===== config.mk =====
export PLATFORM = asap7
export DESIGN_NAME = alu_op_sequencer
export DESIGN_NICKNAME = d
export VERILOG_FILES = /design/src/rtl/alu_pkg.sv /design/src/rtl/alu_cmd_fifo.sv /design/src/rtl/alu_op_sequencer.sv
export SDC_FILE = /design/constraint.sdc
export NUM_CORES = 1
export LEC_CHECK = 0
export BUFFER_PORTS_ARGS = -buffer_cell BUFx2_ASAP7_75t_R
export CAP_MARGIN = 10
export CELL_PAD_IN_SITES_DETAIL_PLACEMENT = 2
export CELL_PAD_IN_SITES_GLOBAL_PLACEMENT = 2
export CORE_UTILIZATION = 41
export CORNER = TC
export DETAILED_ROUTE_END_ITERATION = 8
export HOLD_SLACK_MARGIN = 15.0
export PLACE_DENSITY = 0.84
export SYNTH_ARGS = -nofsm -noshare
export SYNTH_HDL_FRONTEND = slang
export SYNTH_SLANG_ARGS = --single-unit

===== constraint.sdc =====
# times in ps, capacitances in fF
create_clock -name clk -period 580 [get_ports clk]
set_clock_uncertainty 5 [all_clocks]
set_input_delay 174 -clock clk [delete_from_list [all_inputs] [get_ports clk]]
set_output_delay 174 -clock clk [all_outputs]
set_load 1 [all_outputs]

===== src/rtl/alu_pkg.sv =====
// alu_pkg: shared opcode constants, sequencer state encoding and response flag layout.
//   Used by alu_op_sequencer and its testbench.
package alu_pkg;

    localparam logic [3:0] OP_ADD = 4'd0;
    localparam logic [3:0] OP_SUB = 4'd1;
    localparam logic [3:0] OP_AND = 4'd2;
    localparam logic [3:0] OP_OR  = 4'd3;
    localparam logic [3:0] OP_ROL = 4'd4;
    localparam logic [3:0] OP_SEQ = 4'd5;

    // Bit positions inside rsp_flags: {carry, zero, overflow}
    localparam int FLAG_C = 2;
    localparam int FLAG_Z = 1;
    localparam int FLAG_V = 0;

    typedef enum logic [1:0] {
        IDLE,
        DRIVE,
        SAMPLE,
        RESP
    } state_e;

    function automatic logic op_valid(input logic [3:0] op);
        return op <= OP_SEQ;
    endfunction

    function automatic logic [2:0] pack_flags(input logic c, input logic z, input logic v);
        logic [2:0] f;
        f         = '0;
        f[FLAG_C] = c;
        f[FLAG_Z] = z;
        f[FLAG_V] = v;
        return f;
    endfunction

endpackage


===== src/rtl/alu_cmd_fifo.sv =====
// alu_cmd_fifo: DEPTH-entry command queue, WIDTH bits per entry, async active-high reset.
//   push/din write an entry unless full; pop removes the head shown on dout unless empty.
//   full/empty report occupancy.
module alu_cmd_fifo #(
    parameter int WIDTH = 8,
    parameter int DEPTH = 4
) (
    input  logic             clk,
    input  logic             rst,
    input  logic             push,
    input  logic [WIDTH-1:0] din,
    input  logic             pop,
    output logic [WIDTH-1:0] dout,
    output logic             full,
    output logic             empty
);
    localparam int AW = $clog2(DEPTH);

    logic [WIDTH-1:0] mem [DEPTH];
    logic [AW-1:0]    wp, rp;
    logic [AW:0]      cnt;
    logic             wr, rd;

    // A push while full is dropped even if a pop happens the same cycle.
    assign wr    = push && !full;
    assign rd    = pop && !empty;
    assign full  = cnt == (AW+1)'(DEPTH);
    assign empty = cnt == '0;
    assign dout  = mem[rp];

    always_ff @(posedge clk or posedge rst) begin
        if (rst) begin
            wp  <= '0;
            rp  <= '0;
            cnt <= '0;
        end else begin
            wp  <= wp + AW'(wr);
            rp  <= rp + AW'(rd);
            cnt <= cnt + (AW+1)'(wr) - (AW+1)'(rd);
        end
    end

    always_ff @(posedge clk) begin
        if (wr) mem[wp] <= din;
    end

endmodule


===== src/rtl/alu_op_sequencer.sv =====
// alu_op_sequencer: queues ALU commands and runs each through an external combinational ALU.
//   cmd_*   : valid/ready command input (opcode, operands, shift, chain, tag)
//   opcode/input1/input2/shiftValue : registered ALU drive
//   result/carryFlag/zeroFlag/overFlowFlag : ALU outputs sampled one settle cycle later
//   rsp_*   : valid/ready response (result, {carry,zero,overflow}, err, tag)
module alu_op_sequencer
    import alu_pkg::*;
#(
    parameter int WIDTH = 8,
    parameter int DEPTH = 4,
    parameter int TAGW  = 4
) (
    input  logic             clk,
    input  logic             rst,
    input  logic             cmd_valid,
    output logic             cmd_ready,
    input  logic [3:0]       cmd_opcode,
    input  logic [WIDTH-1:0] cmd_a,
    input  logic [WIDTH-1:0] cmd_b,
    input  logic [4:0]       cmd_shift,
    input  logic             cmd_chain,
    input  logic [TAGW-1:0]  cmd_tag,
    output logic [3:0]       opcode,
    output logic [WIDTH-1:0] input1,
    output logic [WIDTH-1:0] input2,
    output logic [4:0]       shiftValue,
    input  logic [WIDTH-1:0] result,
    input  logic             carryFlag,
    input  logic             zeroFlag,
    input  logic             overFlowFlag,
    output logic             rsp_valid,
    input  logic             rsp_ready,
    output logic [WIDTH-1:0] rsp_result,
    output logic [2:0]       rsp_flags,
    output logic             rsp_err,
    output logic [TAGW-1:0]  rsp_tag
);
    localparam int EW = 4 + 2*WIDTH + 5 + 1 + TAGW;

    state_e          state;
    logic [EW-1:0]   head;
    logic            full, empty, pop, pend, cur_err;
    logic [TAGW-1:0] cur_tag;
    logic [WIDTH-1:0] last_result;
    logic [3:0]       h_op;
    logic [WIDTH-1:0] h_a, h_b;
    logic [4:0]       h_sh;
    logic             h_chain;
    logic [TAGW-1:0]  h_tag;

    assign cmd_ready = !full;
    assign {h_op, h_a, h_b, h_sh, h_chain, h_tag} = head;

    // pend delays issue by one cycle after a command lands in an empty queue,
    // fixing accept-to-response latency at four edges.
    assign pop = state == IDLE && pend && !empty;

    alu_cmd_fifo #(.WIDTH(EW), .DEPTH(DEPTH)) u_fifo (
        .clk   (clk),
        .rst   (rst),
        .push  (cmd_valid && !full),
        .din   ({cmd_opcode, cmd_a, cmd_b, cmd_shift, cmd_chain, cmd_tag}),
        .pop   (pop),
        .dout  (head),
        .full  (full),
        .empty (empty)
    );

    always_ff @(posedge clk or posedge rst) begin
        if (rst) begin
            state       <= IDLE;
            pend        <= 1'b0;
            cur_err     <= 1'b0;
            cur_tag     <= '0;
            last_result <= '0;
            opcode      <= '0;
            input1      <= '0;
            input2      <= '0;
            shiftValue  <= '0;
            rsp_valid   <= 1'b0;
            rsp_result  <= '0;
            rsp_flags   <= '0;
            rsp_err     <= 1'b0;
            rsp_tag     <= '0;
        end else begin
            pend <= !empty;
            case (state)
                IDLE: if (pop) begin
                    state   <= DRIVE;
                    cur_tag <= h_tag;
                    cur_err <= !op_valid(h_op);
                    // Illegal opcodes leave the ALU drive untouched.
                    if (op_valid(h_op)) begin
                        opcode     <= h_op;
                        input1     <= h_chain ? last_result : h_a;
                        input2     <= h_b;
                        shiftValue <= h_sh;
                    end
                end
                DRIVE: state <= SAMPLE;
                SAMPLE: begin
                    state      <= RESP;
                    rsp_valid  <= 1'b1;
                    rsp_tag    <= cur_tag;
                    rsp_err    <= cur_err;
                    rsp_result <= cur_err ? '0 : result;
                    rsp_flags  <= cur_err ? '0 : pack_flags(carryFlag, zeroFlag, overFlowFlag);
                    if (!cur_err) last_result <= result;
                end
                RESP: if (rsp_ready) begin
                    state     <= IDLE;
                    rsp_valid <= 1'b0;
                end
            endcase
        end
    end

endmodule


==> results of run 1 <==
## worst paths after layout
kind	start	endpoint	slack (ps)
max	u_fifo.cnt[1]	cmd_ready	148
min	u_fifo.mem[0][27]	u_fifo.mem[0][27]	46
max reg2reg	u_fifo.rp[1]	input2[1]	159
min reg2reg	u_fifo.mem[0][27]	u_fifo.mem[0][27]	46
max in group asynchronous	rst	input1[2]	365
min in group asynchronous	rst	shiftValue[3]	125
## logic make-up (layout without fill, tap and decap cells)
logic type / Yosys count / in the layout / share of synthesized area [%]
other: 1 / 65 / 0.0364
adder cells (fa/ha/maj): 1 / 1 / 0.170
AND/OR/NAND/NOR: 234 / 234 / 17.4
AO/OA/AOI/OAI: 296 / 296 / 24.2
XOR/XNOR: 7 / 7 / 0.935
buffers and inverters: 155 / 223 / 7.53
flip-flops: 185 / 185 / 49.7
## cell type report
cell class / instances / area (um2) / share of cell area, %
repair buffers: 97 / 7.33 / 5.42
inverters: 94 / 4.13 / 3.05
tie cells: 65 / 2.84 / 2.10
multi-input cells: 538 / 51.4 / 38.0
clock inverters: 9 / 0.846 / 0.625
well taps: 126 / 3.67 / 2.72
clock buffers: 23 / 5.44 / 4.02
flip-flops and latches: 185 / 59.6 / 44.1
## power breakdown
part / switching, W / internal (W)
logic: 0.000454 / 0.000497
clock network: 0.000150 / 0.000208
registers: 0.000135 / 0.000712
total: 0.000739 / 0.00142
## routing by layer
metal  up-vias  track usage (%)  wire length, um
M3         283             16.5             1160
M6           0                0                0
M1        3037                -                -
M7           -                0                0
M5           0             2.10               65
M4          61             1.96              138
M2        4461             20.2             1100
## cells in the mapped netlist (all sizes together)
master / count
AO21: 184
DFFHQN: 120
NOR2: 120
INV: 94
DFFASRHQN: 65
BUF: 61
OA21: 47
NAND2: 46
OA211: 38
AND2: 23
OR2: 20
OAI21: 16
AND3: 13
OR4: 8
XNOR2: 6
AO211: 5
AOI21: 4
NAND3: 2
AND4: 1
AO22: 1
AOI22: 1
FA: 1
OR3: 1
TIEHI: 1
XOR2: 1
## registers in the layout, indices dropped and copies added (netlist names), 4 cells and up
signal and cells:
input1 8, shiftValue 5, cur_tag 4, rsp_result 8, input2 8, rsp_tag 4
opcode 4, last_result 8, u_fifo.mem 120
## through the flow
step / total power (W) / worst slack, ps / hold WS, ps
3_3_place_gp: 0.00179 / 167 / 45.5
5_1_grt: 0.00224 / 134 / 47.6
4_1_cts: 0.00217 / 145 / 46.4
3_5_place_dp: 0.00181 / 163 / 46.7
6_report: 0.00216 / 148 / 45.9
2_1_floorplan: 0.00169 / 235 / 44.1
==> results by group, run 1 <==
Route
  – Via density: 6.90
  – Routed len/inst: 2.17 um
  – Starting DRT DRC Count: 184
  – Drt pass-1 iters: 4
  – DRC viols: 0
  – Via count: about 7,800
  – Post-route ant nets: 0
  – Routed WL: 2470 um

Cells and area
  – Non-filler cells, final: 1,137
  – Commonest non-fill, non-tap cell in the layout: AO21x1
  – Share of cells above drive strength 1: 27.0%
  – Filler cells: between 1,500 and 2,000
  – Post-layout net count: 1,044
  – Diode count: 0
  – Most frequent cells in the layout: 184 x AO21x1, 120 x NOR2x1, 120 x DFFHQNx1, 93 x INVx1, 87 x BUFx2
  – Layout area overhead: 12.6%
  – Final Util: between 40% and 50%
  – Finished Cell Area: 135 um2

Yosys
  – Seq cells post-synth: 185
  – Synth area leader: DFFHQNx1
  – Synthesized area: 120 um2
  – Post-synthesis cell type count: 29
  – Ys Warns: 1
  – Share of the synthesized area in the top cell type: 29.1%
  – Mean post-synth cell area: 0.137 um2
  – Top cells by area, synth: DFFHQNx1 29%, DFFASRHQNx1 21%, AO21x1 13%
  – Mapped Cells: 879
  – Post-synthesis sequential area ratio: between 40% and 50%

Floorplan
  – Core area: 290 um2
  – Initial Util: 41.4%
  – Die Ht: 19.1 um
  – Row Count: 63
  – Die X: around 19 um
  – Die area: 365 um2
  – I/O pin cnt: 88

Setup path
  – Worst-path maximum fanout: 4
  – Crit path DAT: between 200 and 300 ps
  – Setup crit end kind: primary output
  – Critical Path Slowest Stage Cell: DFFASRHQNx1
  – Slowest stage delay, CP: 88 ps
  – CP cell instances: NAND2x1 -> OR2x2 -> BUFx2
  – Crit path buf inv count: 1
  – Worst setup SP type: flop
  – WP depth: 3
  – Critical path class: reg2out
  – R2R depth: 5
  – Critical path's top delay family: flip-flops
  – Worst EP required: ~400 ps

GRT
  – Remaining global-route overflow: 0
  – Total track usage: under 10%
  – First-pass GRT wire length: 3900 um
  – Largest net degree at the start of global routing: 66
  – Vias in the first global route: 7,664

Clock tree
  – H-tree Lvls: 4
  – Latest clock arrival within the worst-skew pair: around 87 ps
  – Post-CTS Hold Buffers: 0
  – Root Driver: BUFx4
  – CTS buffer count: 17
  – CTS tree: built
  – Post-CTS Resized: 0
  – Clock transition at path regs: 19 ps
  – Clk sinks: 185
  – Clock buffer depth: 2
  – Setup Buffers After CTS: 0

Timing
  – RSZ-0062 raised after global routing: false
  – Max_slew headroom: 20.5%
  – TNS Setup: 0 ps
  – Endpoints failing hold: 0
  – Period utilisation layout: 74.4%
  – Fmax achieved: approximately 2.3 GHz
  – Worst-margin pin slew: between 200 and 300 ps
  – Max-slew violations: 0
  – Tmin final: 432 ps
  – Finish-stage setup viols: 0

Pwr
  – Pwr/cell area: 15,900 mW/mm2
  – Peak supply drop: 4.69 mV
  – Lkg Pwr: ~100 nW

Placement
  – DP Area: 129 um2
  – RD Place Congestion: between 0.5 and 0.6
  – Detailed Place HPWL: 1620 um
  – Dpl cells: 1,105
  – Port Buf Inserts: 87

Worst hold path
  – Cell count of the worst hold path: 1
  – HP Class: reg2reg

Status
  – Outcome: finished clean

Flow run
  – Max-cap violations: 0
(Power assumes the default switching activity.)
==> run 2, diff against run 1 <==
--- a/config.mk
+++ b/config.mk
@@ -5,6 +5,7 @@
 export SDC_FILE = /design/constraint.sdc
 export NUM_CORES = 1
 export LEC_CHECK = 0
+export ABC_AREA = 1
 export BUFFER_PORTS_ARGS = -buffer_cell BUFx2_ASAP7_75t_R
 export CAP_MARGIN = 10
 export CELL_PAD_IN_SITES_DETAIL_PLACEMENT = 2
@@ -13,7 +14,7 @@
 export CORNER = TC
 export DETAILED_ROUTE_END_ITERATION = 8
 export HOLD_SLACK_MARGIN = 15.0
-export PLACE_DENSITY = 0.84
+export PLACE_DENSITY = 0.83
 export SYNTH_ARGS = -nofsm -noshare
 export SYNTH_HDL_FRONTEND = slang
 export SYNTH_SLANG_ARGS = --single-unit
==> constraint.sdc (replaced) <==
# times in ps, capacitances in fF
create_clock -name clk -period 450 [get_ports clk]
set_clock_uncertainty 5 [all_clocks]
set_input_delay 135 -clock clk [delete_from_list [all_inputs] [get_ports clk]]
set_output_delay 135 -clock clk [all_outputs]
set_load 1 [all_outputs]
==> run 2 against run 1 <==
Cell count decreased by 1.5%; synthesized cell count shrank 3.4%; clock-buffer cell count decreased by 4; sequential share of layout area fell by 1.1 points; area after synthesis increased by 2.1%; critical path type unchanged; critical endpoint unchanged.
==> results by group, run 2 <==
Timing
  – Hold WS: between 40 and 50 ps
  – Period utilisation layout: 86.3%
  – Tmin final: 388 ps
  – Worst-margin pin slew: 156 ps
  – Finish-stage setup viols: 0
  – RSZ-0062 raised after global routing: false
  – TNS Setup: 0 ps
  – Endpoints failing hold: 0
  – Max-slew violations: 0
  – Fmax achieved: 2.58 GHz
  – Max_slew headroom: 51.2%

Setup path
  – Critical path class: reg2out
  – Worst setup SP type: flop
  – CP cell instances: NAND2x2 -> OR2x2 -> BUFx2
  – Slowest stage delay, CP: about 78 ps
  – Worst-path maximum fanout: 3
  – Setup crit end kind: primary output
  – Critical Path Slowest Stage Cell: DFFASRHQNx1
  – Critical path's top delay family: flip-flops
  – Crit path buf inv count: 1
  – Crit path DAT: between 200 and 250 ps
  – Worst EP required: 310 ps

Yosys
  – Ys Warns: 1
  – Compound-gate portion of the synthesized area: 27.4%
  – Share of the synthesized area in the top cell type: 28.5%
  – Post-synth ARST share: 35.1%
  – Count leader, synth: AO21x1
  – Post-synthesis sequential area ratio: 48.6%
  – Mapped Cells: 849
  – Top_reg_cell synth: DFFHQNx1
  – Top cells by area, synth: DFFHQNx1 29%, DFFASRHQNx1 20%, OAI21x1 12%
  – Seq cells post-synth: 185
  – Xor and xnor area share after synthesis: 1.05%
  – Synthesized area: about 120 um2
  – Mean post-synth cell area: 0.144 um2
  – Post-synthesis cell type count: 31
  – Synth area leader: DFFHQNx1
  – Area share of fa/ha/maj cells after synthesis: 0.166%
  – Most common library cells after synthesis: 151 x AO21x1, 130 x OAI21x1, 120 x DFFHQNx1
  – Largest family of logic cells by synthesized area: compound AO/OA/AOI/OAI gates
  – Post-synthesis simple-gate area fraction: 15.7%

Route
  – M4 wire length: 143 um
  – M3 routed WL: 1190 um
  – Via density: 6.77
  – Drt pass-1 iters: 4
  – Via count: about 7,600
  – Routed len/inst: 2.17 um
  – Post-route ant nets: 0
  – Wire length on M2: just over 1000 um
  – Routed WL: 2430 um
  – Max Used Layer: M5
  – DRC viols: 0
  – Starting DRT DRC Count: between 100 and 150

Placement
  – DP Area: 132 um2
  – RD Place Congestion: about 0.53
  – Port Buf Inserts: 87
  – Detailed Place HPWL: around 1700 um

Cells and area
  – Diode count: 0
  – Max reg flops: 120
  – Most flops, register: u_fifo.mem
  – Post-layout net count: 1,027
  – Most frequent cells in the layout: 151 x AO21x1, 130 x OAI21x1, 120 x DFFHQNx1, 88 x NOR2x1, 87 x BUFx2
  – Commonest non-fill, non-tap cell in the layout: AO21x1
  – Share of cells above drive strength 1: 21.9%
  – Layout area overhead: 13.1%
  – Finished Cell Area: 139 um2

Clock tree
  – Clk sinks: 185
  – Clock buffer depth: 2
  – CTS tree: built
  – Post-CTS Resized: 0
  – CTS buffer count: 17
  – Root Driver: BUFx4
  – Latest clock arrival within the worst-skew pair: a little under 90 ps
  – H-tree Lvls: 4
  – Clock transition at path regs: 20 ps
  – Post-CTS Hold Buffers: 0
  – Setup Buffers After CTS: 0

Floorplan
  – Core area: 293 um2
  – Die Ht: 19.3 um
  – I/O pin cnt: a little under 90
  – Die X: 19.3 um
  – Die area: around 370 um2
  – Initial Util: a little over two fifths
  – Row Count: 63

Worst hold path
  – HP Class: reg2reg

Pwr
  – Lkg Pwr: 101 nW
  – Pwr/cell area: 19,400 mW/mm2
  – Peak supply drop: 4.98 mV

GRT
  – First-pass GRT wire length: 3890 um
  – Remaining global-route overflow: 0
  – Vias in the first global route: roughly 7,600
  – Total track usage: 8.35%
  – Largest net degree at the start of global routing: 64

Flow run
  – Max-cap violations: 0

Status
  – Outcome: finished clean
[run 2: changes by cell type in the layout (fill, tap and decap cells not counted), moves of 16 or more]
cell / delta
OR2x2: -16
NAND2x1: +25
NOR2x1: -32
OA21x2: -46
OA211x2: -38
AO21x2: +20
AO21x1: -33
INVx1: -36
OAI21x1: +114
[run 2: stage by stage]
step	instances	setup WS, ps	util [%]	power [W]
after global routing	1120	47.7	47.3	0.00280
after floorplan	913	144	-	0.00217
after CTS	1120	56.7	47.3	0.00272
after detailed placement	1088	102	45.0	0.00231
after global placement	1088	104	45.0	0.00229
final	1120	61.7	47.3	0.00269
[run 2: metal layers]
| metal | vias to the layer above | global-route usage, % |
|---|---|---|
| M1 | 2984 | - |
| M2 | 4295 | 19.3 |
| M3 | 251 | 17.0 |
| M4 | 50 | 2.27 |
| M5 | 0 | 2.14 |
| M6 | 0 | 0 |
| M7 | - | 0 |
[run 2: layout make-up]
class,count,area [um2]
fill,1824,154
sequential,185,59.6
multi-input combinational,544,54.4
timing repair buffer,105,8.44
clock buffer,19,4.01
tap,126,3.67
inverter,63,2.95
tie,65,2.84
clock inverter,13,2.73
[run 2: worst paths after layout]
check	startpoint	end	slack [ps]	cells past startpoint
max	u_fifo.cnt[0]	cmd_ready	62	3
min	u_fifo.mem[3][4]	u_fifo.mem[3][4]	45	1
max reg2reg	u_fifo.rp[1]	input2[0]	98	7
min reg2reg	u_fifo.mem[3][4]	u_fifo.mem[3][4]	45	1
max in group asynchronous	rst	input2[0]	272	3
min in group asynchronous	rst	rsp_result[4]	64	2
[run 2: cells by family after synthesis]
kind of cell | after synthesis
other cells | 1
compound gates | 325
xor+xnor | 8
flops | 185
buf+inv | 119
fa+ha+maj | 1
simple gates | 210
[run 2: where the power goes]
| group | internal [W] | switching [W] | leakage [nW] | total, W |
|---|---|---|---|---|
| Sequential | 0.000895 | 0.000174 | 38.5 | 0.00107 |
| Combinational | 0.000550 | 0.000658 | 54.8 | 0.00121 |
| Clock | 0.000208 | 0.000209 | 7.99 | 0.000416 |
==> run 3, diff against run 2 <==
--- a/config.mk
+++ b/config.mk
@@ -5,16 +5,16 @@
 export SDC_FILE = /design/constraint.sdc
 export NUM_CORES = 1
 export LEC_CHECK = 0
-export ABC_AREA = 1
 export BUFFER_PORTS_ARGS = -buffer_cell BUFx2_ASAP7_75t_R
 export CAP_MARGIN = 10
 export CELL_PAD_IN_SITES_DETAIL_PLACEMENT = 2
 export CELL_PAD_IN_SITES_GLOBAL_PLACEMENT = 2
-export CORE_UTILIZATION = 41
+export CORE_UTILIZATION = 40
 export CORNER = TC
 export DETAILED_ROUTE_END_ITERATION = 8
 export HOLD_SLACK_MARGIN = 15.0
-export PLACE_DENSITY = 0.83
+export PLACE_DENSITY = 0.82
 export SYNTH_ARGS = -nofsm -noshare
 export SYNTH_HDL_FRONTEND = slang
 export SYNTH_SLANG_ARGS = --single-unit
+export TNS_END_PERCENT = 5
==> run 3 against run 2 <==
Flip-flop and latch count stayed put; critical path depth stayed put; sequential share of layout area is 0.68 points higher; first-iteration DRC count is 83% higher; highest routed layer unchanged; die area is 0.36% higher.
==> results by group, run 3 (synthesis gave the netlist of run 1 again) <==
Cells and area
  – Most flops, register: u_fifo.mem
  – Share of cells above drive strength 1: between 20% and 30%
  – Most frequent cells in the layout: 184 x AO21x1, 120 x NOR2x1, 120 x DFFHQNx1, 93 x INVx1, 87 x BUFx2
  – Commonest non-fill, non-tap cell in the layout: AO21x1
  – Post-layout net count: 1,046
  – Layout area overhead: 13.6%
  – Diode count: 0
  – Filler cells: 1,840
  – Max reg flops: 120

Route
  – Starting DRT DRC Count: 196
  – DRC viols: 0
  – Routed len/inst: 2.17 um
  – Post-route ant nets: 0
  – Routed WL: 2470 um
  – Via density: between 6 and 7
  – Via count: 7,760
  – Drt pass-1 iters: 3

Pwr
  – Clk network pwr share: 15.5%
  – Sw Ratio: 35.2%
  – Pwr/cell area: 20,200 mW/mm2
  – Total power: 0.00275 W
  – Internal Power: 0.00178 W
  – Seq pwr share: 39.7%
  – Lkg Pwr: between 90 and 100 nW
  – Comb pwr share: 44.8%
  – Peak supply drop: roughly 6.3 mV
  – Sw power: ~0.00097 W

Timing
  – Max_slew headroom: between 40 and 50%
  – Worst-margin pin slew: 174 ps
  – Period utilisation layout: around 86%
  – TNS Setup: 0 ps
  – Fmax achieved: 2.57 GHz
  – Endpoints failing hold: 0
  – Max-slew violations: 0
  – Finish-stage setup viols: 0
  – RSZ-0062 raised after global routing: false
  – Tmin final: 389 ps

Floorplan
  – Die X: about 19 um
  – Core area: between 200 and 300 um2
  – Initial Util: between 40% and 50%
  – Die area: 374 um2
  – Die Ht: around 19 um
  – I/O pin cnt: 88
  – Row Count: 63

Placement
  – Port Buf Inserts: 87
  – RD Place Congestion: ~0.53
  – Detailed Place HPWL: 1620 um

GRT
  – Largest net degree at the start of global routing: 94
  – Total track usage: 8.19%
  – Remaining global-route overflow: 0
  – First-pass GRT wire length: 3850 um
  – Vias in the first global route: 7,514

Clock tree
  – Clock transition at path regs: slightly below 20 ps
  – Clock buffer depth: 2
  – Setup Buffers After CTS: 0
  – Clk sinks: roughly 190
  – Post-CTS Hold Buffers: 0
  – Latest clock arrival within the worst-skew pair: 89 ps
  – Post-CTS Resized: 0
  – CTS tree: built
  – CTS buffer count: 17
  – Root Driver: BUFx4
  – H-tree Lvls: 4

Flow run
  – Max-cap violations: 0

Setup path
  – Critical path class: reg2out
  – Worst EP required: just over 300 ps
  – Slowest stage delay, CP: 88 ps
  – Worst-path maximum fanout: 4
  – Worst setup SP type: flop
  – Critical Path Slowest Stage Cell: DFFASRHQNx1
  – Setup crit end kind: primary output
  – Crit path DAT: 249 ps
  – CP cell instances: NAND2x1 -> OR2x2 -> BUFx2

Worst hold path
  – HP Class: reg2reg

Status
  – Outcome: finished clean
[run 3: cell count changes in the layout (fill, tap and decap cells not counted), sizes merged, moves of 10 or more]
cell,before,now
INV,70,101
OAI21,130,16
OA211,0,38
NAND2,74,46
AO21,171,184
NOR2,95,120
OR2,4,20
OAI22,10,0
OA21,1,47
[run 3: critical path: cells and delay by family, from the launching register on]
| family | cells | cell delay, ps |
|---|---|---|
| AND/OR/NAND/NOR | 2 | 55 |
| buffers and inverters | 1 | 18 |
| flip-flops | 1 | 88 |
[run 3: worst paths after layout]
check,to,from,depth (start not counted),slack (ps)
worst max-delay path,cmd_ready,u_fifo.cnt[1],3,61
worst min-delay path,u_fifo.mem[0][27],u_fifo.mem[0][27],1,45
worst max register to register,u_fifo.cnt[2],u_fifo.cnt[1],8,80
worst min register to register,u_fifo.mem[0][27],u_fifo.mem[0][27],1,45
max in group asynchronous,u_fifo.rp[0],rst,3,307
min in group asynchronous,rsp_tag[0],rst,3,63
[run 3: layer usage]
layer	GRT usage (%)	up-vias	routed length, um
M4	2.51	62	168
M7	0	-	0
M5	1.80	0	57
M3	15.9	297	1140
M1	-	3041	-
M6	0	0	0
M2	20.0	4360	1100
[run 3: power groups by stage]
stage	registers [W]	logic (W)	clock network [W]
after floorplan	0.00109	0.00109	0
after global placement	0.00111	0.00122	0
after detailed placement	0.00111	0.00123	0
after CTS	0.00109	0.00124	0.000434
after global routing	0.00111	0.00130	0.000447
final	0.00109	0.00123	0.000427
[run 3: metrics by stage]
stage                     cell area [um2]  instances  util (%)  setup slack (ps)  hold slack, ps
after floorplan                       123        943         -               120            44.1
after global placement                130       1107      44.1              94.4            45.7
after detailed placement              130       1107      44.1              85.9            46.0
after CTS                             136       1139      46.4              57.0            46.1
after global routing                  136       1139      46.4              47.9            48.6
final                                 136       1139      46.4              61.1            45.4
[run 3: final cells by class]
cell class | count | area, um2 | area share (%)
clock buffer | 19 | 4.24 | 3.11
clock inverter | 13 | 2.71 | 1.99
inverter | 94 | 4.13 | 3.02
multi-input combinational | 538 | 51.4 | 37.6
sequential | 185 | 59.6 | 43.7
tap | 126 | 3.67 | 2.69
tie | 65 | 2.84 | 2.08
timing repair buffer | 99 | 7.86 | 5.76
